This design was run with modified .lib files in place of the original ASAP7 PDK's. Gate delays, capacitances and power were changed (see the excerpt below), so these are not the results of the original ASAP7. The PDK's .lef, .gds and wire RC files are unchanged.

===== config.mk =====
export PLATFORM = asap7
export DESIGN_NAME = gpio_mul_core
export DESIGN_NICKNAME = d
export VERILOG_FILES = /design/src/rtl/gpio_mul_core.sv
export SDC_FILE = /design/constraint.sdc
export NUM_CORES = 1
export LEC_CHECK = 0
export ABC_AREA = 1
export BC_NLDM_LIB_FILES = /design/modified/asap7sc7p5t_AO_RVT_FF_nldm_211120.lib /design/modified/asap7sc7p5t_INVBUF_RVT_FF_nldm_220122.lib /design/modified/asap7sc7p5t_OA_RVT_FF_nldm_211120.lib /design/modified/asap7sc7p5t_SIMPLE_RVT_FF_nldm_211120.lib /design/modified/asap7sc7p5t_SEQ_RVT_FF_nldm_220123.lib
export BUFFER_PORTS_ARGS = -buffer_cell BUFx3_ASAP7_75t_R
export CAP_MARGIN = 15
export CORE_AREA = 1 1 29.2 29.4
export CORNER = BC
export DETAILED_ROUTE_END_ITERATION = 8
export DIE_AREA = 0 0 30.2 30.4
export PLACE_DENSITY = 0.61
export SETUP_SLACK_MARGIN = 15.0
export SLEW_MARGIN = 0
export SYNTH_ARGS = -nofsm -noshare
export SYNTH_HDL_FRONTEND = slang
export SYNTH_SLANG_ARGS = --single-unit

===== constraint.sdc =====
# times in ps, capacitances in fF
create_clock -name clk -period 900 [get_ports clk]
set_input_delay 135 -clock clk [delete_from_list [all_inputs] [get_ports clk]]
set_output_delay 135 -clock clk [all_outputs]
set_load 0.5 [all_outputs]

===== src/rtl/gpio_mul_core.sv =====
// gpio_mul_core: bus-mapped shift-add multiplier with popcount, status and completed-op counter.
// Result W/L/valid land one cycle before ready rises; done_irq pulses as ready returns.
module gpio_mul_core #(
    parameter int OP_W = 24,
    parameter int RES_W = 32,
    parameter int CNT_W = 16,
    parameter logic [15:0] BASE = 16'h0380
) (
    input  logic        clk,
    input  logic        reset,
    input  logic [15:0] saddress,
    input  logic        srd,
    input  logic        swr,
    input  logic [31:0] sdata_in,
    output logic [31:0] sdata_out,
    input  logic [31:0] gpio_in,
    input  logic        gpio_latch,
    output logic [31:0] gpio_in_s_insp,
    output logic [31:0] gpio_out,
    output logic        done_irq
);
    localparam int AW = 2 * OP_W;
    localparam int IW = $clog2(OP_W);
    localparam int LW = $clog2(RES_W + 1);
    localparam logic [15:0] A_A1 = BASE;
    localparam logic [15:0] A_A2 = BASE + 16'h08;
    localparam logic [15:0] A_W = BASE + 16'h10;
    localparam logic [15:0] A_L = BASE + 16'h18;
    localparam logic [15:0] A_CTL = BASE + 16'h20;
    localparam logic [15:0] A_GIN = BASE + 16'h28;

    typedef enum logic [1:0] {IDLE, MULT, POPCNT, DONE} state_t;

    state_t           state_q, state_d;
    logic [OP_W-1:0]  a1_q, a1_d, a2_q, a2_d;
    logic [AW-1:0]    acc_q, acc_d;
    logic [IW-1:0]    idx_q, idx_d;
    logic [RES_W-1:0] w_q, w_d;
    logic [LW-1:0]    l_q, l_d, ones;
    logic [CNT_W-1:0] cnt_q, cnt_d;
    logic [31:0]      rd_q, rd_d, gin_q, gin_d, rdata;
    logic             ready_q, ready_d, valid_q, valid_d, irq_q, irq_d;

    always_comb begin
        ones = '0;
        for (int i = 0; i < RES_W; i++) ones = ones + LW'(acc_q[i]);
    end

    always_comb begin
        rdata = saddress == A_A1  ? 32'(a1_q) :
                saddress == A_A2  ? 32'(a2_q) :
                saddress == A_W   ? 32'(w_q) :
                saddress == A_L   ? 32'(l_q) :
                saddress == A_CTL ? {30'b0, ready_q, valid_q} :
                saddress == A_GIN ? gin_q : '0;
    end

    always_comb begin
        state_d = state_q;
        acc_d   = acc_q;
        idx_d   = idx_q;
        w_d     = w_q;
        l_d     = l_q;
        valid_d = valid_q;
        ready_d = ready_q;
        cnt_d   = cnt_q;
        irq_d   = 1'b0;
        rd_d    = srd ? rdata : rd_q;
        gin_d   = gpio_latch ? gpio_in : gin_q;
        // Operands are frozen while an operation is in flight.
        a1_d    = (swr && ready_q && saddress == A_A1) ? sdata_in[OP_W-1:0] : a1_q;
        a2_d    = (swr && ready_q && saddress == A_A2) ? sdata_in[OP_W-1:0] : a2_q;
        case (state_q)
            IDLE: if (swr && saddress == A_CTL) begin
                acc_d   = '0;
                idx_d   = '0;
                ready_d = 1'b0;
                state_d = MULT;
            end
            MULT: begin
                acc_d   = acc_q + (a2_q[idx_q] ? AW'(a1_q) << idx_q : '0);
                idx_d   = idx_q + 1'b1;
                state_d = idx_q == IW'(OP_W - 1) ? POPCNT : MULT;
            end
            POPCNT: begin
                w_d     = acc_q[RES_W-1:0];
                l_d     = ones;
                valid_d = (acc_q >> RES_W) == '0;
                state_d = DONE;
            end
            default: begin
                ready_d = 1'b1;
                irq_d   = 1'b1;
                cnt_d   = cnt_q + 1'b1;
                state_d = IDLE;
            end
        endcase
    end

    always_ff @(posedge clk) begin
        if (reset) begin
            state_q <= IDLE;
            a1_q    <= '0;
            a2_q    <= '0;
            acc_q   <= '0;
            idx_q   <= '0;
            w_q     <= '0;
            l_q     <= '0;
            cnt_q   <= '0;
            rd_q    <= '0;
            gin_q   <= '0;
            ready_q <= 1'b1;
            valid_q <= 1'b1;
            irq_q   <= 1'b0;
        end else begin
            state_q <= state_d;
            a1_q    <= a1_d;
            a2_q    <= a2_d;
            acc_q   <= acc_d;
            idx_q   <= idx_d;
            w_q     <= w_d;
            l_q     <= l_d;
            cnt_q   <= cnt_d;
            rd_q    <= rd_d;
            gin_q   <= gin_d;
            ready_q <= ready_d;
            valid_q <= valid_d;
            irq_q   <= irq_d;
        end
    end

    assign sdata_out      = rd_q;
    assign gpio_in_s_insp = gin_q;
    assign gpio_out       = 32'(cnt_q);
    assign done_irq       = irq_q;
endmodule


===== asap7_excerpts/config.mk =====
# Some lines of asap7/config.mk
# A value set with ?= is a default, which the design's own settings replace.
export DONT_USE_CELLS          = *x1p*_ASAP7* *xp*_ASAP7*
export DONT_USE_CELLS          += SDF* ICG*
export PLACE_DENSITY ?= 0.60
export MIN_ROUTING_LAYER       ?= M2
export MIN_CLK_ROUTING_LAYER   ?= M4
export MAX_ROUTING_LAYER       ?= M7

===== asap7_excerpts/tech.lef =====
# Some lines of asap7/lef/asap7_tech_1x_201209.lef
LAYER M1
  TYPE ROUTING ;
  DIRECTION VERTICAL ;
  PITCH 0.036 ;
  WIDTH 0.018 ;
END M1
LAYER M2
  TYPE ROUTING ;
  DIRECTION HORIZONTAL ;
  WIDTH 0.018 ;
  PITCH 0.045 0.036 ;
END M2
LAYER M3
  TYPE ROUTING ;
  DIRECTION VERTICAL ;
  PITCH 0.036 ;
  WIDTH 0.018 ;
END M3
LAYER M4
  TYPE ROUTING ;
  DIRECTION HORIZONTAL ;
  PITCH 0.048 ;
  WIDTH 0.024 ;
END M4
LAYER M5
  TYPE ROUTING ;
  DIRECTION VERTICAL ;
  PITCH 0.048 ;
  WIDTH 0.024 ;
END M5
LAYER M6
  TYPE ROUTING ;
  DIRECTION HORIZONTAL ;
  PITCH 0.064 ;
  WIDTH 0.032 ;
END M6
LAYER M7
  TYPE ROUTING ;
  DIRECTION VERTICAL ;
  PITCH 0.064 ;
  WIDTH 0.032 ;
  TYPE ROUTING ;
  DIRECTION VERTICAL ;
END M7
# Some lines of asap7/lef/asap7sc7p5t_28_R_1x_220121a.lef
SITE asap7sc7p5t
  CLASS CORE ;
  SIZE 0.054 BY 0.270 ;
END asap7sc7p5t

===== asap7_excerpts/setRC.tcl =====
# Some lines of asap7/setRC.tcl
# kohm/um and fF/um, for estimates until the routed wires are extracted.
set_layer_rc -layer M2 -resistance 4.62311E-02 -capacitance 1.84542E-01
set_layer_rc -layer M3 -resistance 3.63251E-02 -capacitance 1.53955E-01
set_layer_rc -layer M4 -resistance 2.03083E-02 -capacitance 1.89434E-01
set_layer_rc -layer M5 -resistance 1.93005E-02 -capacitance 1.71593E-01
set_layer_rc -layer M6 -resistance 1.18619E-02 -capacitance 1.76146E-01
set_layer_rc -layer M7 -resistance 1.25311E-02 -capacitance 1.47030E-01
set_wire_rc -signal -resistance 3.23151E-02 -capacitance 1.73323E-01
set_wire_rc -clock -resistance 5.13971E-02 -capacitance 1.44549E-01

===== asap7_excerpts/modified/cells.lib =====
/* modified .lib (not the original values) */
/* An excerpt, not the whole library; the values are the modified ones that the flow read. It holds,
   for a selection of cell families, the type with the most instances after synthesis (run 1). Some
   cells of the worst setup path after layout (run 1) are included. Delay tables are given for some
   arcs of that path, cut to the rows and columns near its slews and loads. Of an arc's conditions,
   only those that set its delay on the path are kept. Further tables are examples, with their first
   few index points only. Units and nominal conditions, the same in each file, are given once. Other
   cells, attributes and tables are omitted. */
/* /design/modified/asap7sc7p5t_AO_RVT_FF_nldm_211120.lib (modified) */
library (asap7sc7p5t_AO_RVT_FF_nldm_211120) {
  delay_model : table_lookup;
  capacitive_load_unit (1,ff);
  leakage_power_unit : "1pW";
  time_unit : "1ps";
  voltage_unit : "1V";
  input_threshold_pct_fall : 50;
  input_threshold_pct_rise : 50;
  nom_voltage : 0.77;
  output_threshold_pct_fall : 50;
  output_threshold_pct_rise : 50;
  slew_lower_threshold_pct_fall : 10;
  slew_lower_threshold_pct_rise : 10;
  slew_upper_threshold_pct_fall : 90;
  slew_upper_threshold_pct_rise : 90;
  lu_table_template (delay_template_7x7_x1) {
    variable_1 : input_net_transition;
    variable_2 : total_output_net_capacitance;
  }
  cell (AO21x1_ASAP7_75t_R) {
    area : 0.08748;
    pin (Y) {
      direction : output;
      function : "(A1 * A2) + (B)";
      timing () {
        related_pin : "A2";
        timing_sense : positive_unate;
        timing_type : combinational;
        cell_fall (delay_template_7x7_x1) {
          index_1 ("20, 40");
          index_2 ("0.72, 1.44, 2.88");
          values ( \
            "27.1109, 30.5094, 36.3906", \
            "32.814, 36.31, 42.2505" \
          );
        }
      }
    }
    pin (A1) {
      direction : input;
      capacitance : 0.483606;
      rise_capacitance : 0.483606;
      fall_capacitance : 0.477046;
    }
    pin (A2) {
      direction : input;
      capacitance : 0.494655;
      rise_capacitance : 0.494655;
      fall_capacitance : 0.494521;
    }
    pin (B) {
      direction : input;
      capacitance : 0.494881;
      rise_capacitance : 0.488918;
      fall_capacitance : 0.494881;
    }
  }
  cell (AOI21x1_ASAP7_75t_R) {
    area : 0.11664;
    leakage_power () {
      value : 32.317;
    }
    pin (Y) {
      direction : output;
      function : "(!A1 * !B) + (!A2 * !B)";
    }
    pin (A1) {
      direction : input;
      capacitance : 0.967036;
      rise_capacitance : 0.954158;
      fall_capacitance : 0.967036;
    }
    pin (A2) {
      direction : input;
      capacitance : 0.850021;
      rise_capacitance : 0.849295;
      fall_capacitance : 0.850021;
    }
    pin (B) {
      direction : input;
      capacitance : 0.968464;
      rise_capacitance : 0.968464;
      fall_capacitance : 0.966521;
    }
  }
}
/* /design/modified/asap7sc7p5t_INVBUF_RVT_FF_nldm_220122.lib (modified) */
library (asap7sc7p5t_INVBUF_RVT_FF_nldm_211120) {
  lu_table_template (delay_template_7x7_x1) {
    variable_1 : input_net_transition;
    variable_2 : total_output_net_capacitance;
  }
  cell (BUFx2_ASAP7_75t_R) {
    area : 0.0729;
    leakage_power () {
      value : 33.9217;
    }
    pin (Y) {
      direction : output;
      function : "A";
      timing () {
        related_pin : "A";
        timing_sense : positive_unate;
        timing_type : combinational;
        cell_rise (delay_template_7x7_x1) {
          index_1 ("5, 10, 20");
          index_2 ("1.44, 2.88");
          values ( \
            "12.5763, 14.8429", \
            "14.0875, 16.3483", \
            "16.7655, 19.0122" \
          );
        }
      }
    }
    pin (A) {
      direction : input;
      capacitance : 0.421241;
      rise_capacitance : 0.421241;
      fall_capacitance : 0.420995;
    }
  }
  cell (INVx1_ASAP7_75t_R) {
    area : 0.04374;
    leakage_power () {
      value : 25.7668;
    }
    pin (Y) {
      direction : output;
      function : "!A";
      timing () {
        related_pin : "A";
        timing_sense : negative_unate;
        timing_type : combinational;
        cell_rise (delay_template_7x7_x1) {
          index_1 ("20, 40");
          index_2 ("0.72, 1.44, 2.88, 5.76, 11.52");
          values ( \
            "15.7223, 20.9138, 29.0945, 42.857, 70.0682", \
            "20.9645, 27.849, 38.8077, 55.4016, 83.0441" \
          );
        }
      }
    }
    pin (A) {
      direction : input;
      capacitance : 0.533298;
      rise_capacitance : 0.533269;
      fall_capacitance : 0.533298;
    }
  }
}
/* /design/modified/asap7sc7p5t_OA_RVT_FF_nldm_211120.lib (modified) */
library (asap7sc7p5t_OA_RVT_FF_nldm_211120) {
  lu_table_template (delay_template_7x7_x1) {
    variable_1 : input_net_transition;
    variable_2 : total_output_net_capacitance;
  }
  power_lut_template (power_template_7x7_x1) {
    variable_1 : input_transition_time;
    variable_2 : total_output_net_capacitance;
  }
  cell (OA21x2_ASAP7_75t_R) {
    area : 0.10206;
    leakage_power () {
      value : 56.8286;
    }
    pin (Y) {
      direction : output;
      function : "(A1 * B) + (A2 * B)";
      timing () {
        related_pin : "A1";
        timing_sense : positive_unate;
        timing_type : combinational;
        cell_rise (delay_template_7x7_x1) {
          index_1 ("5, 10");
          index_2 ("1.44, 2.88, 5.76");
          values ( \
            "20.9875, 24.3833, 30.1999", \
            "22.9486, 26.3452, 32.1573" \
          );
        }
      }
      internal_power () {
        related_pin : "B";
        when : "(!A1 * A2)";
        rise_power (power_template_7x7_x1) {
          index_1 ("5, 10");
          index_2 ("1.44, 2.88, 5.76");
          values ( \
            "0.194568, 0.203572, 0.213606", \
            "0.189281, 0.197688, 0.208255" \
          );
        }
      }
    }
    pin (A1) {
      direction : input;
      capacitance : 0.463768;
      rise_capacitance : 0.45759;
      fall_capacitance : 0.463768;
    }
    pin (A2) {
      direction : input;
      capacitance : 0.486368;
      rise_capacitance : 0.486368;
      fall_capacitance : 0.486316;
    }
    pin (B) {
      direction : input;
      capacitance : 0.477241;
      rise_capacitance : 0.477241;
      fall_capacitance : 0.471939;
    }
  }
}
/* /design/modified/asap7sc7p5t_SIMPLE_RVT_FF_nldm_211120.lib (modified) */
library (asap7sc7p5t_SIMPLE_RVT_FF_nldm_250407) {
  lu_table_template (delay_template_7x7) {
    variable_1 : input_net_transition;
    variable_2 : total_output_net_capacitance;
  }
  power_lut_template (power_template_7x7) {
    variable_1 : input_transition_time;
    variable_2 : total_output_net_capacitance;
  }
  cell (AND2x2_ASAP7_75t_R) {
    area : 0.08748;
    cell_leakage_power : 49.3503;
    leakage_power () {
      value : 49.3503;
    }
    pin (Y) {
      direction : output;
      function : "(A * B)";
      timing () {
        related_pin : "B";
        timing_sense : positive_unate;
        timing_type : combinational;
        cell_fall (delay_template_7x7) {
          index_1 ("40, 80");
          index_2 ("1.44, 2.88");
          values ( \
            "22.6364, 24.9107", \
            "29.1648, 31.6156" \
          );
        }
      }
    }
    pin (A) {
      direction : input;
      capacitance : 0.469387;
      rise_capacitance : 0.469387;
      fall_capacitance : 0.460016;
    }
    pin (B) {
      direction : input;
      capacitance : 0.478919;
      rise_capacitance : 0.478195;
      fall_capacitance : 0.478919;
    }
  }
  cell (FAx1_ASAP7_75t_R) {
    area : 0.20412;
    cell_leakage_power : 84.3494;
    leakage_power () {
      value : 84.3494;
    }
    pin (CON) {
      direction : output;
      function : "(!A * !B) + (!A * !CI) + (!B * !CI)";
      timing () {
        related_pin : "B";
        timing_sense : negative_unate;
        timing_type : combinational;
        when : "(!A * CI)";
        cell_rise (delay_template_7x7) {
          index_1 ("20, 40, 80");
          index_2 ("1.44, 2.88");
          values ( \
            "23.8514, 31.6692", \
            "29.9678, 38.1009", \
            "38.7502, 49.2163" \
          );
        }
      }
      timing () {
        related_pin : "CI";
        timing_sense : negative_unate;
        timing_type : combinational;
        when : "(A * !B)";
        cell_fall (delay_template_7x7) {
          index_1 ("10, 20, 40, 80, 160");
          index_2 ("1.44, 2.88, 5.76, 11.52");
          values ( \
            "15.9676, 22.1244, 34.2591, 58.3812", \
            "19.0611, 25.2347, 37.41, 61.5763", \
            "24.126, 31.3825, 43.7546, 67.9266", \
            "30.5036, 40.0668, 55.5225, 80.7308", \
            "38.4164, 50.8605, 71.345, 103.423" \
          );
        }
      }
    }
    pin (SN) {
      direction : output;
      function : "(A * B * !CI) + (A * !B * CI) + (!A * B * CI) + (!A * !B * !CI)";
    }
    pin (A) {
      direction : input;
      capacitance : 1.59376;
      rise_capacitance : 1.59376;
      fall_capacitance : 1.59229;
    }
    pin (B) {
      direction : input;
      capacitance : 1.74874;
      rise_capacitance : 1.74619;
      fall_capacitance : 1.74874;
    }
    pin (CI) {
      direction : input;
      capacitance : 1.28801;
      rise_capacitance : 1.28625;
      fall_capacitance : 1.28801;
    }
  }
  cell (NAND2x1_ASAP7_75t_R) {
    area : 0.08748;
    cell_leakage_power : 56.2276;
    leakage_power () {
      value : 56.2276;
    }
    pin (Y) {
      direction : output;
      function : "(!A) + (!B)";
      timing () {
        related_pin : "A";
        timing_sense : negative_unate;
        timing_type : combinational;
        cell_rise (delay_template_7x7) {
          index_1 ("5, 10, 20");
          index_2 ("0.72, 1.44");
          values ( \
            "8.22024, 10.3426", \
            "9.95762, 12.0927", \
            "13.032, 15.5724" \
          );
        }
      }
      internal_power () {
        related_pin : "B";
        rise_power (power_template_7x7) {
          index_1 ("5, 10");
          index_2 ("0.72, 1.44, 2.88");
          values ( \
            "0.295251, 0.322805, 0.348016", \
            "0.269286, 0.293192, 0.320998" \
          );
        }
      }
    }
    pin (A) {
      direction : input;
      capacitance : 1.03582;
      rise_capacitance : 1.03582;
      fall_capacitance : 1.0035;
    }
    pin (B) {
      direction : input;
      capacitance : 1.03733;
      rise_capacitance : 1.03578;
      fall_capacitance : 1.03733;
    }
  }
  cell (NOR2x1_ASAP7_75t_R) {
    area : 0.08748;
    cell_leakage_power : 25.2301;
    leakage_power () {
      value : 25.2301;
    }
    pin (Y) {
      direction : output;
      function : "(!A * !B)";
      timing () {
        related_pin : "A";
        timing_sense : negative_unate;
        timing_type : combinational;
        cell_rise (delay_template_7x7) {
          index_1 ("5, 10, 20");
          index_2 ("0.72, 1.44, 2.88");
          values ( \
            "9.26698, 11.8471, 16.8934", \
            "10.9315, 13.594, 18.6655", \
            "13.076, 16.2504, 21.8857" \
          );
        }
      }
    }
    pin (A) {
      direction : input;
      capacitance : 0.91513;
      rise_capacitance : 0.88431;
      fall_capacitance : 0.91513;
    }
    pin (B) {
      direction : input;
      capacitance : 0.92752;
      rise_capacitance : 0.92752;
      fall_capacitance : 0.925873;
    }
  }
  cell (OR2x2_ASAP7_75t_R) {
    area : 0.08748;
    cell_leakage_power : 75.8273;
    leakage_power () {
      value : 75.8273;
    }
    pin (Y) {
      direction : output;
      function : "(A) + (B)";
      timing () {
        related_pin : "A";
        timing_sense : positive_unate;
        timing_type : combinational;
        cell_rise (delay_template_7x7) {
          index_1 ("5, 10, 20");
          index_2 ("1.44, 2.88");
          values ( \
            "20.4257, 23.7938", \
            "22.6575, 26.0168", \
            "26.8638, 30.2231" \
          );
        }
      }
    }
    pin (A) {
      direction : input;
      capacitance : 0.614307;
      rise_capacitance : 0.600817;
      fall_capacitance : 0.614307;
    }
    pin (B) {
      direction : input;
      capacitance : 0.612085;
      rise_capacitance : 0.612085;
      fall_capacitance : 0.611474;
    }
  }
  cell (TIELOx1_ASAP7_75t_R) {
    area : 0.04374;
    cell_leakage_power : 1.01739;
    leakage_power () {
      value : 1.01739;
    }
    pin (L) {
      direction : output;
      function : "0";
    }
  }
  cell (XOR2x2_ASAP7_75t_R) {
    area : 0.16038;
    cell_leakage_power : 59.9336;
    leakage_power () {
      value : 59.9336;
    }
    pin (Y) {
      direction : output;
      function : "(A * !B) + (!A * B)";
      timing () {
        related_pin : "A";
        timing_sense : non_unate;
        timing_type : combinational;
        cell_rise (delay_template_7x7) {
          index_1 ("5, 10, 20");
          index_2 ("1.44, 2.88");
          values ( \
            "22.7668, 25.3148", \
            "24.2129, 26.765", \
            "26.7281, 29.2823" \
          );
        }
      }
    }
    pin (A) {
      direction : input;
      capacitance : 1.07549;
      rise_capacitance : 0.992217;
      fall_capacitance : 1.07549;
    }
    pin (B) {
      direction : input;
      capacitance : 1.16828;
      rise_capacitance : 1.16828;
      fall_capacitance : 1.16122;
    }
  }
}
/* /design/modified/asap7sc7p5t_SEQ_RVT_FF_nldm_220123.lib (modified) */
library (asap7sc7p5t_SEQ_RVT_FF_nldm_220123) {
  lu_table_template (delay_template_7x7) {
    variable_1 : input_net_transition;
    variable_2 : total_output_net_capacitance;
  }
  power_lut_template (passive_power_template_7x1) {
    variable_1 : input_transition_time;
  }
  cell (DFFHQNx1_ASAP7_75t_R) {
    area : 0.2916;
    leakage_power () {
      value : 69.3211;
    }
    pin (QN) {
      direction : output;
      function : "IQN";
      timing () {
        related_pin : "CLK";
        timing_sense : non_unate;
        timing_type : rising_edge;
        cell_fall (delay_template_7x7) {
          index_1 ("10, 20");
          index_2 ("2.88, 5.76, 11.52");
          values ( \
            "62.4877, 75.3333, 96.7395", \
            "66.4171, 79.2669, 100.717" \
          );
        }
      }
    }
    pin (CLK) {
      direction : input;
      capacitance : 0.412388;
      rise_capacitance : 0.408785;
      fall_capacitance : 0.412388;
      internal_power () {
        when : "(!D * !QN)";
        fall_power (passive_power_template_7x1) {
          index_1 ("5, 10");
          values ( \
            "0.671543, 0.666122" \
          );
        }
      }
    }
    pin (D) {
      direction : input;
      capacitance : 0.490866;
      rise_capacitance : 0.490866;
      fall_capacitance : 0.489212;
    }
    ff (IQN,IQNN) {
      clocked_on : "CLK";
      next_state : "!D";
    }
  }
}

# results with the modified .lib
### After elaboration in Yosys (flattened, before gate mapping)

Cells that the tools add are included.

| cells by class | value |
|---|---|
| add/sub/neg operators | 34 |
| order comparisons | 1 |
| equal/unequal tests | 10 |
| shifts and indexed selects | 1 |
| multiplexer cells | 19 |
| bitwise gates (word level) | 1 |
| reduce and logical (&&, ||, !) cells | 11 |

Operator list:

| cell | count |
|---|---|
| $mux 32 | 6 |
| $add 6x1->6 | 26 |
| $eq 16x10->1 const B | 6 |
| $mux 48 | 2 |
| $pmux 48 s2 | 1 |
| $add 48x48->48 | 1 |
| $logic_not 48->1 | 1 |
| $shl 24x5->48 | 1 |
| $add 16x1->16 const B | 1 |
| $pmux 5 s2 | 1 |
| $add 5x1->6 | 1 |
| $lt 5x6->1 const B | 1 |
| $pmux 2 s3 | 1 |
| $add 4x1->5 | 1 |
| $add 5x1->5 const B | 1 |
| $bmux 1 s5 | 1 |
| $eq 5x5->1 const B | 1 |
| $mux 5 | 1 |
| $add 3x1->4 | 1 |
| $logic_and 1x1->1 | 4 |
| $mux 2 | 2 |
| $reduce_and 2->1 | 2 |
| $add 2x1->3 | 1 |
| $mux 1 | 3 |
| 10 further kinds | 10 |

| word-level totals | value |
|---|---|
| flip-flop bits (word level) | 224 |
| bits of input ports | 85 |
| output and inout port bits | 97 |
| logic and storage cells | 90 |

### Longest topological paths before layout

Gate-level depths: netlist (run 1).

| depth | value |
|---|---|
| depth in word-level cells | 31 |
| mapped depth | 23 |

### Least setup slack after synthesis (run 1)

No wires, ideal clock.

| timing path | value |
|---|---|
| path kind | reg2reg |
| start point | register acc_q[21] |
| end point | register l_q[5] |
| library setup time | 21.6 ps |
| arrival time | 580.8 ps |
| required time | 878.4 ps |
| path slack | 297.6 ps |
| stages on the path, launching flop included | 20 |
| path buffers | 1 |
| cell sequence | DFFHQNx1 -> INVx1 -> FAx1 -> FAx1 -> INVx1 -> FAx1 -> INVx1 -> FAx1 -> INVx1 -> FAx1 -> INVx1 -> FAx1 -> AND2x2 -> FAx1 -> INVx1 -> FAx1 -> INVx1 -> AND3x1 -> OA211x2 -> BUFx2 |

| between the ends | value |
|---|---|
| cells in the longest elaborated chain, start to end | 11 |

RTL lines:

| element | line | source |
|---|---|---|
| start, declared | 36 | `logic [AW-1:0] acc_q, acc_d;` |
| start signal, assigned | 105 | `acc_q <= '0;` |
| start signal, assigned | 119 | `acc_q <= acc_d;` |
| $add 6x1->6 (11 in a row) | 46 | `for (int i = 0; i < RES_W; i++) ones = ones + LW'(acc_q[i]);` |
| end signal, assigned | 122 | `l_q <= l_d;` |
| end, declared | 39 | `logic [LW-1:0] l_q, l_d, ones;` |

No other way between the ends.
A chain may end at the register's enable or synchronous reset.

### Worst setup path after layout (run 1)

| timing path | value |
|---|---|
| start point | register acc_q[3] |
| end point | register l_q[2] |

| between the ends | value |
|---|---|
| cells in the longest elaborated chain, start to end | 29 |

RTL lines:

| element | line |
|---|---|
| $add 3x1->4 | 46 |
| $add 4x1->5 | 46 |
| $add 5x1->6 | 46 |
| $add 6x1->6 (26 in a row) | 46 |

No other way between the ends.

### Cells and area after synthesis (run 1), for the excerpt's cell types

Cells by type:

| library cell | count | area of all instances (um^2) |
|---|---|---|
| NAND2x1 | 370 | 32.368 |
| INVx1 | 276 | 12.072 |
| DFFHQNx1 | 224 | 65.318 |
| BUFx2 | 177 | 12.903 |
| OA21x2 | 170 | 17.350 |
| AND2x2 | 116 | 10.148 |
| NOR2x1 | 105 | 9.185 |
| AOI21x1 | 84 | 9.798 |
| XOR2x2 | 62 | 9.944 |
| AO21x1 | 47 | 4.112 |
| FAx1 | 24 | 4.899 |
| OR2x2 | 6 | 0.525 |
| TIELOx1 | 1 | 0.044 |
| types not in the excerpt (29) | 664 | 86.882 |
| all cells | 2,326 | 275.547 |

### Cell delays on the worst setup path of the routed design (run 1)

With extracted wires. A load is pins plus wire; the timer also models wire resistance, so a delay can differ from the table's value at that load.

| start of the path | value |
|---|---|
| path kind | reg2reg |
| clock arrival at the launching flip-flop | 63.3 ps |

Arc by arc:

| library cell | arc | edge in and out | wire delay to the input (ps) | slew at the input (ps) | load (fF) | cell delay (ps) | arrival at the output (ps) |
|---|---|---|---|---|---|---|---|
| DFFHQNx1 | CLK -> QN | rise -> fall | 0.0 | 11.9 | 2.90 | 63.2 | 126.5 |
| INVx1 | A -> Y | fall -> rise | 0.2 | 36.3 | 3.83 | 42.2 | 168.9 |
| FAx1 | CI -> CON | rise -> fall | 0.4 | 56.5 | 3.51 | 37.7 | 206.9 |
| FAx1 | CON -> SN | fall -> rise | 0.0 | 53.6 | 2.58 | 30.3 | 237.2 |
| FAx1 | CI -> CON | rise -> fall | 0.5 | 63.3 | 2.30 | 33.0 | 270.7 |
| FAx1 | CON -> SN | fall -> rise | 0.0 | 43.1 | 0.72 | 17.5 | 288.2 |
| INVx1 | A -> Y | rise -> fall | 0.1 | 37.6 | 2.06 | 27.1 | 315.4 |
| FAx1 | B -> CON | fall -> rise | 0.3 | 34.9 | 1.91 | 31.0 | 346.6 |
| FAx1 | CON -> SN | rise -> fall | 0.0 | 45.0 | 0.68 | 14.4 | 361.1 |
| INVx1 | A -> Y | fall -> rise | 0.1 | 28.6 | 1.34 | 23.0 | 384.2 |
| FAx1 | CI -> CON | rise -> fall | 0.1 | 27.6 | 1.85 | 22.8 | 407.1 |
| FAx1 | CON -> SN | fall -> rise | 0.0 | 35.6 | 0.80 | 16.8 | 423.9 |
| INVx1 | A -> Y | rise -> fall | 0.1 | 35.4 | 1.78 | 24.6 | 448.6 |
| FAx1 | B -> CON | fall -> rise | 0.0 | 31.1 | 1.83 | 29.4 | 478.0 |
| FAx1 | CON -> SN | rise -> fall | 0.0 | 42.7 | 1.05 | 16.4 | 494.4 |
| INVx1 | A -> Y | fall -> rise | 0.2 | 31.5 | 2.79 | 33.8 | 528.3 |
| FAx1 | CI -> SN | rise -> fall | 0.7 | 43.8 | 1.83 | 52.7 | 581.7 |
| AND2x2 | B -> Y | fall -> fall | 0.2 | 42.8 | 1.45 | 23.1 | 605.0 |
| FAx1 | CI -> CON | fall -> rise | 0.1 | 8.3 | 2.39 | 23.9 | 629.1 |
| INVx1 | A -> Y | rise -> fall | 0.4 | 47.8 | 2.00 | 28.9 | 658.4 |
| FAx1 | CI -> CON | fall -> rise | 0.2 | 37.6 | 1.90 | 30.5 | 689.1 |
| FAx1 | CON -> SN | rise -> fall | 0.0 | 42.6 | 0.62 | 13.9 | 703.0 |
| AO21x1 | A2 -> Y | fall -> fall | 0.1 | 24.4 | 1.01 | 29.7 | 732.8 |
| AOI21x1 | B -> Y | fall -> rise | 0.1 | 16.1 | 0.55 | 15.4 | 748.2 |

| at the end point | value |
|---|---|
| arrival time | 748.3 ps |
| required time | 943.3 ps |
| path slack | 195.0 ps |

# results with the modified .lib
==> run metrics, run 1 <==
status=finished clean; Initial Util=34.88%; f_max=1418 MHz; CP Data Arrival Time=748 ps; largest area contributor in the netlist=DFFHQNx1; IO Port Bufs=157; fin crit period=705.0 ps; drt first pass iters=6; num ports=182; Setup TNS Final=0 ps; M3 Usage GRT=17.81%; setup violators final=0; most common cell in the netlist=NAND2x1; CTS buffer count=17; DP HPWL=5560 um; Post-Route Utilization=36.76%; Layout fillers=3832; root buffer cell=BUFx8; Post-synth ARST share=0%; post-synth top area share=23.70%; CTS tree=built; most common flop cell mapped by yosys=DFFHQNx1; power share of the clock group=42.9%; Hold-fix buffers, CTS=0; Pwr Density=2385 nW/um2; die height=30.40 um; ANT cells=0; grt M4 use=2.421%; final net count=2441; Final Max Tran Viols=0; synth unique cells=42; area grow syn2layout=5.397%; drt drc=0; clk_skew=6.288 ps; Vias=19770; H-tree levels=1; Post-CTS Setup Inserts=0; VDD IR max=1276 uV; max capacitance violation total=0; Core Region=790.0 um2; drt first-iter violations=401; synthesized area=275.5 um2; GRT busiest layer=M2; Die ar.=918.1 um2; Worst Setup Start Kind=register; Synth Area per Inst=0.1185 um2; grt M2 use=22.12%; FP Rows=104; FF+latch count, synth=224; largest net degree at the start of global routing=64; CTS max path bufs=3; crit path capture type=register; clock slew at reported path FFs=12 ps; insertion delay to the later sink of the worst-skew pair=64 ps; clk sink count=224; Post-synth top cells=NAND2x1, INVx1, DFFHQNx1; remaining antenna violation count=0; Worst Path Max Fanout=4; Synth Warn #=1; Tcrit/Tclk final=78.33%; Int Pwr=0.5330 mW; routed wire length=7004 um; Die Span X=30.20 um; crit path kind=reg2reg; static leakage=106.6 nW; Synth area leaders=DFFHQNx1, NAND2x1, NAND3x1; Seq/Total Area, Yosys=23.70%; vias in the first global route=17820; via/cell ratio=7.594; total power=0.6925 mW; slew margin rel.=23.14%; Syn Inst Count=2326; register share of total power=50.8%; GP Congestion=0.6029; fraction of layout cells with a size suffix above 1=30.30%; Worst Path Required=943 ps; logic gate share of total power=6.3%; Tightest Hold Check Type=reg2reg; total gr overflow=0; GRT Overall Usage=8.993%; wire per inst=2.690 um; global-route wire length before repair=10320 um; NetSw=0.1595 mW; RSZ-0062 raised after global routing=false; worst-margin pin slew=246.0 ps; final hold violations=0; switching share of power=23.03%; cts repair resizes=0
==> worst paths after layout <==
| path | from | end | slack (ps) | depth (start not counted) |
|---|---|---|---|---|
| hold reg to reg | w_q[30]$_SDFFE_PP0P_ | w_q[30]$_SDFFE_PP0P_ | 53 | 1 |
| hold / removal | w_q[30]$_SDFFE_PP0P_ | w_q[30]$_SDFFE_PP0P_ | 53 | 1 |
| setup reg to reg | acc_q[3]$_SDFFE_PP0P_ | l_q[2]$_SDFFE_PP0P_ | 195 | 17 |
| setup / recovery | acc_q[3]$_SDFFE_PP0P_ | l_q[2]$_SDFFE_PP0P_ | 195 | 17 |
==> state kept, by name, summed over array words and instances, names as in the netlist, 2 cells and up <==
name,flops
cnt_q,16
a2_q,24
gpio_in_s_insp,32
l_q,6
state_q,2
a1_q,24
w_q,32
idx_q,5
sdata_out,32
acc_q,48
==> cells by family (layout without fill, tap and decap cells) <==
kind of cell             after synthesis  in the layout  share of synthesized area (%)
adder cells (fa/ha/maj)               32             32                          2.159
other                                  1             16                        0.01587
buffers and inverters                497            499                          10.79
XOR/XNOR                              75             75                          4.381
flip-flops                           224            224                          23.70
AND/OR/NAND/NOR                      915            915                          35.02
AO/OA/AOI/OAI                        582            582                          23.93
==> metrics by stage <==
| step | instance area, um2 | std cells | hold WS (ps) | worst slack, ps |
|---|---|---|---|---|
| after floorplan | 276.2 | 2341 | 50.68 | 297.6 |
| after global placement | 283.0 | 2574 | 52.10 | 217.9 |
| after detailed placement | 283.0 | 2574 | 52.48 | 211.2 |
| after CTS | 290.4 | 2604 | 52.94 | 206.4 |
| after global routing | 290.4 | 2604 | 55.18 | 170.4 |
| final | 290.4 | 2604 | 52.73 | 195.0 |
==> worst max-delay path, cell delays in order (launching register included) <==
cell      delay, ps
DFFHQNx1         63
INVx1            42
FAx1             68
FAx1             51
INVx1            27
FAx1             45
INVx1            23
FAx1             40
INVx1            25
FAx1             46
INVx1            34
FAx1             53
AND2x2           23
FAx1             24
INVx1            29
FAx1             44
AO21x1           30
AOI21x1          15
==> cell usage in the layout (no fill, tap or decap), drive strengths merged, types with 84 or more instances in the layout <==
cell      n
NAND2   394
INV     294
DFFHQN  224
BUF     200
NAND3   184
OA21    170
OAI21   148
NOR2    118
AND2    116
AOI21    84
==> routing by layer <==
layer	share of wire (%)	vias to the layer above	routed length, um
M6	0	4	0
M7	0	-	0
M2	40	10970	2815
M1	-	7494	-
M4	10	162	702
M3	47	1138	3313
M5	2.5	6	172
==> cell type report <==
type | count | area (um2) | area share (%)
clock inverters | 11 | 2.216 | 0.7631
tie cells | 16 | 0.6998 | 0.2410
well taps | 261 | 7.611 | 2.621
inverters | 288 | 12.92 | 4.448
flip-flops and latches | 224 | 65.38 | 22.51
repair buffers | 181 | 15.89 | 5.472
multi-input cells | 1604 | 180.5 | 62.14
clock buffers | 19 | 5.249 | 1.807
==> power groups by stage <==
| stage | Clock [mW] | Sequential (mW) | Combinational [mW] |
|---|---|---|---|
| final | 0.297 | 0.351 | 0.0438 |
| after global routing | 0.313 | 0.351 | 0.0463 |
| after CTS | 0.302 | 0.352 | 0.0440 |
| after detailed placement | 0 | 0.362 | 0.0439 |
| after global placement | 0 | 0.362 | 0.0436 |
| after floorplan | 0 | 0.362 | 0.0264 |
(Power assumes the default switching activity.)
==> run 2, diff against run 1 <==
==> constraint.sdc (replaced) <==
# times in ps, capacitances in fF
create_clock -name clk -period 690 [get_ports clk]
set_input_delay 103.5 -clock clk [delete_from_list [all_inputs] [get_ports clk]]
set_output_delay 103.5 -clock clk [all_outputs]
set_load 0.5 [all_outputs]
# results with the modified .lib
==> run metrics, run 2 (same netlist as run 1, synthesis figures left out) <==
status=finished clean; DR WL M3=3315 um; vias in the first global route=18080; CTS max path bufs=3; Slowest-stage cell, CP=DFFHQNx1; Setup TNS Final=0 ps; Vias=19990; Worst Path Required=732 ps; CTS tree=built; Core Region=790.0 um2; setup violators final=0; remaining antenna violation count=0; ANT cells=0; Top reg by flops=acc_q; RSZ-0062 raised after global routing=false; clk sink count=224; Worst Setup Start Kind=register; num ports=182; M4 wire len=746 um; Layout fillers=3828; worst-margin pin slew=243.6 ps; Sequential Area=65.39 um2; static leakage=106.8 nW; die height=30.40 um; Tcrit/Tclk final=92.80%; slew margin rel.=23.87%; crit path capture type=register; crit path kind=reg2reg; root buffer cell=BUFx8; wire per inst=2.746 um; area grow syn2layout=5.487%; drt first pass iters=4; drt drc=0; insertion delay to the later sink of the worst-skew pair=61 ps; final net count=2451; clock slew at reported path FFs=12 ps; fraction of layout cells with a size suffix above 1=30.61%; Tightest Hold Check Type=reg2reg; Pwr Density=3082 nW/um2; Initial Util=34.88%; CTS buffer count=17; WL M2=2864 um; GRT Overall Usage=9.196%; drt first-iter violations=453; VDD IR max=1526 uV; clk_skew=5.227 ps; via/cell ratio=7.649; DP HPWL=5695 um; Hold-fix buffers, CTS=0; fin crit period=640.3 ps; global-route wire length before repair=10500 um; largest net degree at the start of global routing=70; GP Congestion=0.6111; Final Max Tran Viols=0; total gr overflow=0; most frequent cells in the layout=NAND2x1, INVx1, DFFHQNx1, BUFx3, NAND3x1; Worst Path Max Fanout=4; max incr delay on CP=63 ps; IO Port Bufs=157; Die ar.=918.1 um2; Die Span X=30.20 um; FP Rows=104; max capacitance violation total=0; multi-input logic area=180.5 um2; H-tree levels=1; most used cell, CP=FAx1; final hold violations=0; f_max=1562 MHz; crit-path cells=INVx1, FAx1, FAx1, INVx1, FAx1, INVx1, FAx1, INVx1, FAx1, INVx1, FAx1, AND2x2, FAx1, INVx1, FAx1, AO21x1, AOI21x1; max reg flops=48; routed wire length=7175 um; most common cell after layout, fill and taps aside=NAND2x1; CP Data Arrival Time=682 ps; total power=0.8958 mW
[run 2: changes by cell type in the layout (fill, tap and decap cells not counted), sizes merged]
cell     previous run  this run
CKINVDC             5         3
BUF               200       212
INV               294       293
[run 2: worst paths after layout]
path                         start  cells past startpoint  slack, ps             endpoint
max          acc_q[3]$_SDFFE_PP0P_                     17         50  l_q[2]$_SDFFE_PP0P_
min            l_q[2]$_SDFFE_PP0P_                      1         53  l_q[2]$_SDFFE_PP0P_
max reg2reg  acc_q[3]$_SDFFE_PP0P_                     17         50  l_q[2]$_SDFFE_PP0P_
min reg2reg    l_q[2]$_SDFFE_PP0P_                      1         53  l_q[2]$_SDFFE_PP0P_
[run 2: metrics by stage]
stage | instances | hold slack (ps) | setup WS, ps | cell area (um2) | utilization [%]
2_1_floorplan | 2341 | 50.68 | 87.61 | 276.2 | -
3_3_place_gp | 2583 | 52.15 | 47.38 | 283.7 | 35.92
3_5_place_dp | 2583 | 52.35 | 47.31 | 283.7 | 35.92
4_1_cts | 2612 | 51.96 | 43.20 | 290.6 | 36.78
5_1_grt | 2613 | 50.85 | 16.50 | 290.7 | 36.79
6_report | 2613 | 53.38 | 49.71 | 290.7 | 36.79
[run 2: what timing repair did]
item / 4_1_cts / 5_1_grt
resized for setup: 0 / 1
setup buffers: 0 / 1
endpoints found under the setup margin: 0 / 1
[run 2: layer usage]
metal | part of all wire, % | GRT usage (%)
M5 | 3.4 | 1.988
M4 | 10 | 2.581
M2 | 40 | 22.66
M6 | 0 | 0
M3 | 46 | 17.62
M7 | 0.070 | 0.05426
[run 2: power breakdown]
group          total (mW)  switching [mW]  internal [mW]
sequential          0.459         0.00143          0.457
combinational      0.0578          0.0264         0.0314
clock               0.379           0.174          0.206
[run 2: worst max-delay path, delay by kind of cell (launching register included)]
family / cells / cell delay (ps)
buffers and inverters: 6 / 164
and+or+nand+nor: 1 / 21
adders and majority gates: 8 / 327
AOI/OAI and AO/OA: 2 / 45
DFF: 1 / 63
[run 2: final cells by class]
cell class / instances / share of cell area [%]
Inverter: 288 / 4.444
Multi-Input combinational cell: 1604 / 62.08
Tie cell: 16 / 0.2408
Clock buffer: 21 / 1.856
Tap cell: 261 / 2.618
Timing Repair Buffer: 191 / 5.768
Sequential cell: 224 / 22.50
Clock inverter: 8 / 0.4916
==> run 3, diff against run 2 <==
--- a/config.mk
+++ b/config.mk
@@ -5,15 +5,14 @@
 export SDC_FILE = /design/constraint.sdc
 export NUM_CORES = 1
 export LEC_CHECK = 0
-export ABC_AREA = 1
 export BC_NLDM_LIB_FILES = /design/modified/asap7sc7p5t_AO_RVT_FF_nldm_211120.lib /design/modified/asap7sc7p5t_INVBUF_RVT_FF_nldm_220122.lib /design/modified/asap7sc7p5t_OA_RVT_FF_nldm_211120.lib /design/modified/asap7sc7p5t_SIMPLE_RVT_FF_nldm_211120.lib /design/modified/asap7sc7p5t_SEQ_RVT_FF_nldm_220123.lib
 export BUFFER_PORTS_ARGS = -buffer_cell BUFx3_ASAP7_75t_R
 export CAP_MARGIN = 15
-export CORE_AREA = 1 1 29.2 29.4
+export CORE_AREA = 1 1 30.5 33.6
 export CORNER = BC
 export DETAILED_ROUTE_END_ITERATION = 8
-export DIE_AREA = 0 0 30.2 30.4
-export PLACE_DENSITY = 0.61
+export DIE_AREA = 0 0 31.5 34.6
+export PLACE_DENSITY = 0.55
 export SETUP_SLACK_MARGIN = 15.0
 export SLEW_MARGIN = 0
 export SYNTH_ARGS = -nofsm -noshare
# results with the modified .lib
==> run metrics, run 3 <==
Critical R2R Capture=acc_q[44]$_SDFFE_PP0P_; fin crit period=657.7 ps; synth unique cells=48; worst-margin pin slew=270.9 ps; Initial Util=28.75%; clk_skew=4.998 ps; CP Data Arrival Time=700 ps; DP HPWL=6163 um; setup violators final=0; GP Congestion=0.6198; crit-path cells=BUFx6f, NOR2x1, INVx1, OA222x2, AOI22x1, BUFx3, AO32x1, OR2x2, OAI21x1, AO221x1, AO221x1, OA21x2, AO21x1, AO221x1, XNOR2x2, OA21x2, OAI21x1; Hold EP=cnt_q[3]$_SDFFE_PP0N_; vias in the first global route=19020; RR Startpoint=idx_q[1]$_SDFFE_PP0P_; slew margin rel.=15.33%; Worst Path Required=733 ps; Hold Slack=60.77 ps; reg2reg setup slack=32 ps; wire per inst=3.057 um; root buffer cell=BUFx8; final hold violations=0; H-tree levels=1; Die ar.=1090 um2; area grow syn2layout=4.977%; status=finished clean; crit path capture type=register; r2r worst-path depth=17; Slowest-stage cell, CP=AO32x1; Hold Path Depth=2; Vias=21560; num ports=182; Worst Setup Start Kind=register; max capacitance violation total=0; VDD IR max=1546 uV; most used cell, CP=AO221x1; die height=34.60 um; most common flop cell mapped by yosys=DFFHQNx1; FF+latch count, synth=224; CTS buffer count=17; HP Start=cnt_q[3]$_SDFFE_PP0N_; Tightest Hold Check Type=reg2reg; fraction of layout cells with a size suffix above 1=38.73%; post-synth top area share=23.82%; drt first pass iters=4; Post-synth top cells=BUFx2, NAND2x1, INVx1; Syn Inst Count=2358; RSZ-0062 raised after global routing=true; Hold-fix buffers, CTS=0; Die Span X=31.50 um; remaining antenna violation count=0; Seq/Total Area, Yosys=23.82%; Placed Area=279.6 um2; FP Rows=120; most common cell in the netlist=BUFx2; Synth area leaders=DFFHQNx1, BUFx2, OA211x2; cell family with most CP delay=compound AO/OA/AOI/OAI gates; Post-synth ARST share=0%; via/cell ratio=8.253; Synth Warn #=1; Worst Path Max Fanout=77; critical path buffer and inverter count=3; f_max=1520 MHz; IO Port Bufs=157; max reg flops=48; Final Max Tran Viols=0; drt first-iter violations=539; most frequent cells in the layout=NAND2x1, INVx1, DFFHQNx1, BUFx3, OA211x2; GRT Overall Usage=8.460%; CTS tree=built; insertion delay to the later sink of the worst-skew pair=63 ps; max incr delay on CP=64 ps; Tcrit/Tclk final=95.32%; Pwr Density=3221 nW/um2; final net count=2409; CTS max path bufs=3; most common cell after layout, fill and taps aside=NAND2x1; static leakage=103.5 nW; clk sink count=224; Core Region=953.5 um2; routed wire length=7985 um; Top reg by flops=acc_q; final instance area=287.8 um2; largest net degree at the start of global routing=165; Setup TNS Final=0 ps; total gr overflow=0; clock slew at reported path FFs=10 ps; global-route wire length before repair=11520 um; synthesized area=274.2 um2; drt drc=0; crit path kind=reg2reg; ANT cells=0; Synth Area per Inst=0.1163 um2; largest area contributor in the netlist=DFFHQNx1
[run 3: cells by family (layout without fill, tap and decap cells)]
| logic type | Yosys count | after routing | synth area share, % |
|---|---|---|---|
| XOR/XNOR | 90 | 90 | 5.265 |
| flip-flops | 224 | 224 | 23.82 |
| other | 1 | 16 | 0.01595 |
| adder cells (fa/ha/maj) | 51 | 51 | 3.079 |
| buffers and inverters | 555 | 493 | 12.33 |
| AO/OA/AOI/OAI | 707 | 707 | 31.20 |
| AND/OR/NAND/NOR | 730 | 730 | 24.29 |
[run 3: report_power, final]
group / switching [mW] / internal, mW / total [mW]
clock network: 0.178 / 0.208 / 0.386
logic: 0.0380 / 0.0389 / 0.0769
registers: 0.00507 / 0.459 / 0.464
[run 3: per-layer routing]
layer / part of all wire (%) / global-route usage, % / wire (um) / up-vias
M1: - / - / - / 7917
M2: 38 / 19.02 / 3063 / 12120
M3: 50 / 18.18 / 4022 / 1350
M4: 7.6 / 1.609 / 608 / 157
M5: 3.4 / 1.953 / 269 / 5
M6: 0.13 / 0.05606 / 10 / 3
M7: 0.11 / 0.08679 / 9 / -
[run 3: repair_timing]
| action | in CTS | in global routing |
|---|---|---|
| gates resized for setup | 0 | 7 |
| endpoints found under the setup margin | 0 | 8 |
| setup buffers | 0 | 7 |
[run 3: metrics by stage]
stage | instances | setup WS (ps) | util, % | total power [mW]
6_report | 2612 | 32.26 | 30.19 | 0.9272
3_3_place_gp | 2575 | 21.07 | 29.32 | 0.5530
4_1_cts | 2605 | 29.31 | 30.10 | 0.9314
5_1_grt | 2612 | 6.465 | 30.19 | 0.9515
2_1_floorplan | 2373 | 40.24 | - | 0.5305
3_5_place_dp | 2575 | 25.06 | 29.32 | 0.5530
[run 3: area by class of cell]
| cell class | instances | area [um2] |
|---|---|---|
| tap | 301 | 8.777 |
| tie | 16 | 0.6998 |
| clock inverter | 10 | 2.114 |
| timing repair buffer | 223 | 19.80 |
| inverter | 240 | 10.60 |
| clock buffer | 20 | 5.322 |
| sequential | 224 | 65.33 |
| multi-input combinational | 1578 | 175.2 |
| fill | 4401 | 665.7 |
[run 3: worst register-to-register path: cells and delay by family (launching register included)]
kind	cells	stage delay, ps
AO/OA/AOI/OAI	11	365
XOR/XNOR	1	28
buffers and inverters	3	91
flip-flops	1	63
AND/OR/NAND/NOR	2	93
[run 3: how the worst max path moves through the flow]
stage                                      from                endpoint  cells after the start
after global routing      acc_q[3]$_SDFFE_PP0P_     l_q[3]$_SDFFE_PP0P_                     19
after global placement    acc_q[7]$_SDFFE_PP0P_     l_q[3]$_SDFFE_PP0P_                     19
final                     idx_q[1]$_SDFFE_PP0P_  acc_q[44]$_SDFFE_PP0P_                     17
after detailed placement  acc_q[3]$_SDFFE_PP0P_     l_q[3]$_SDFFE_PP0P_                     19
after floorplan           acc_q[1]$_SDFFE_PP0P_     l_q[3]$_SDFFE_PP0P_                     20
after CTS                 acc_q[3]$_SDFFE_PP0P_     l_q[3]$_SDFFE_PP0P_                     19
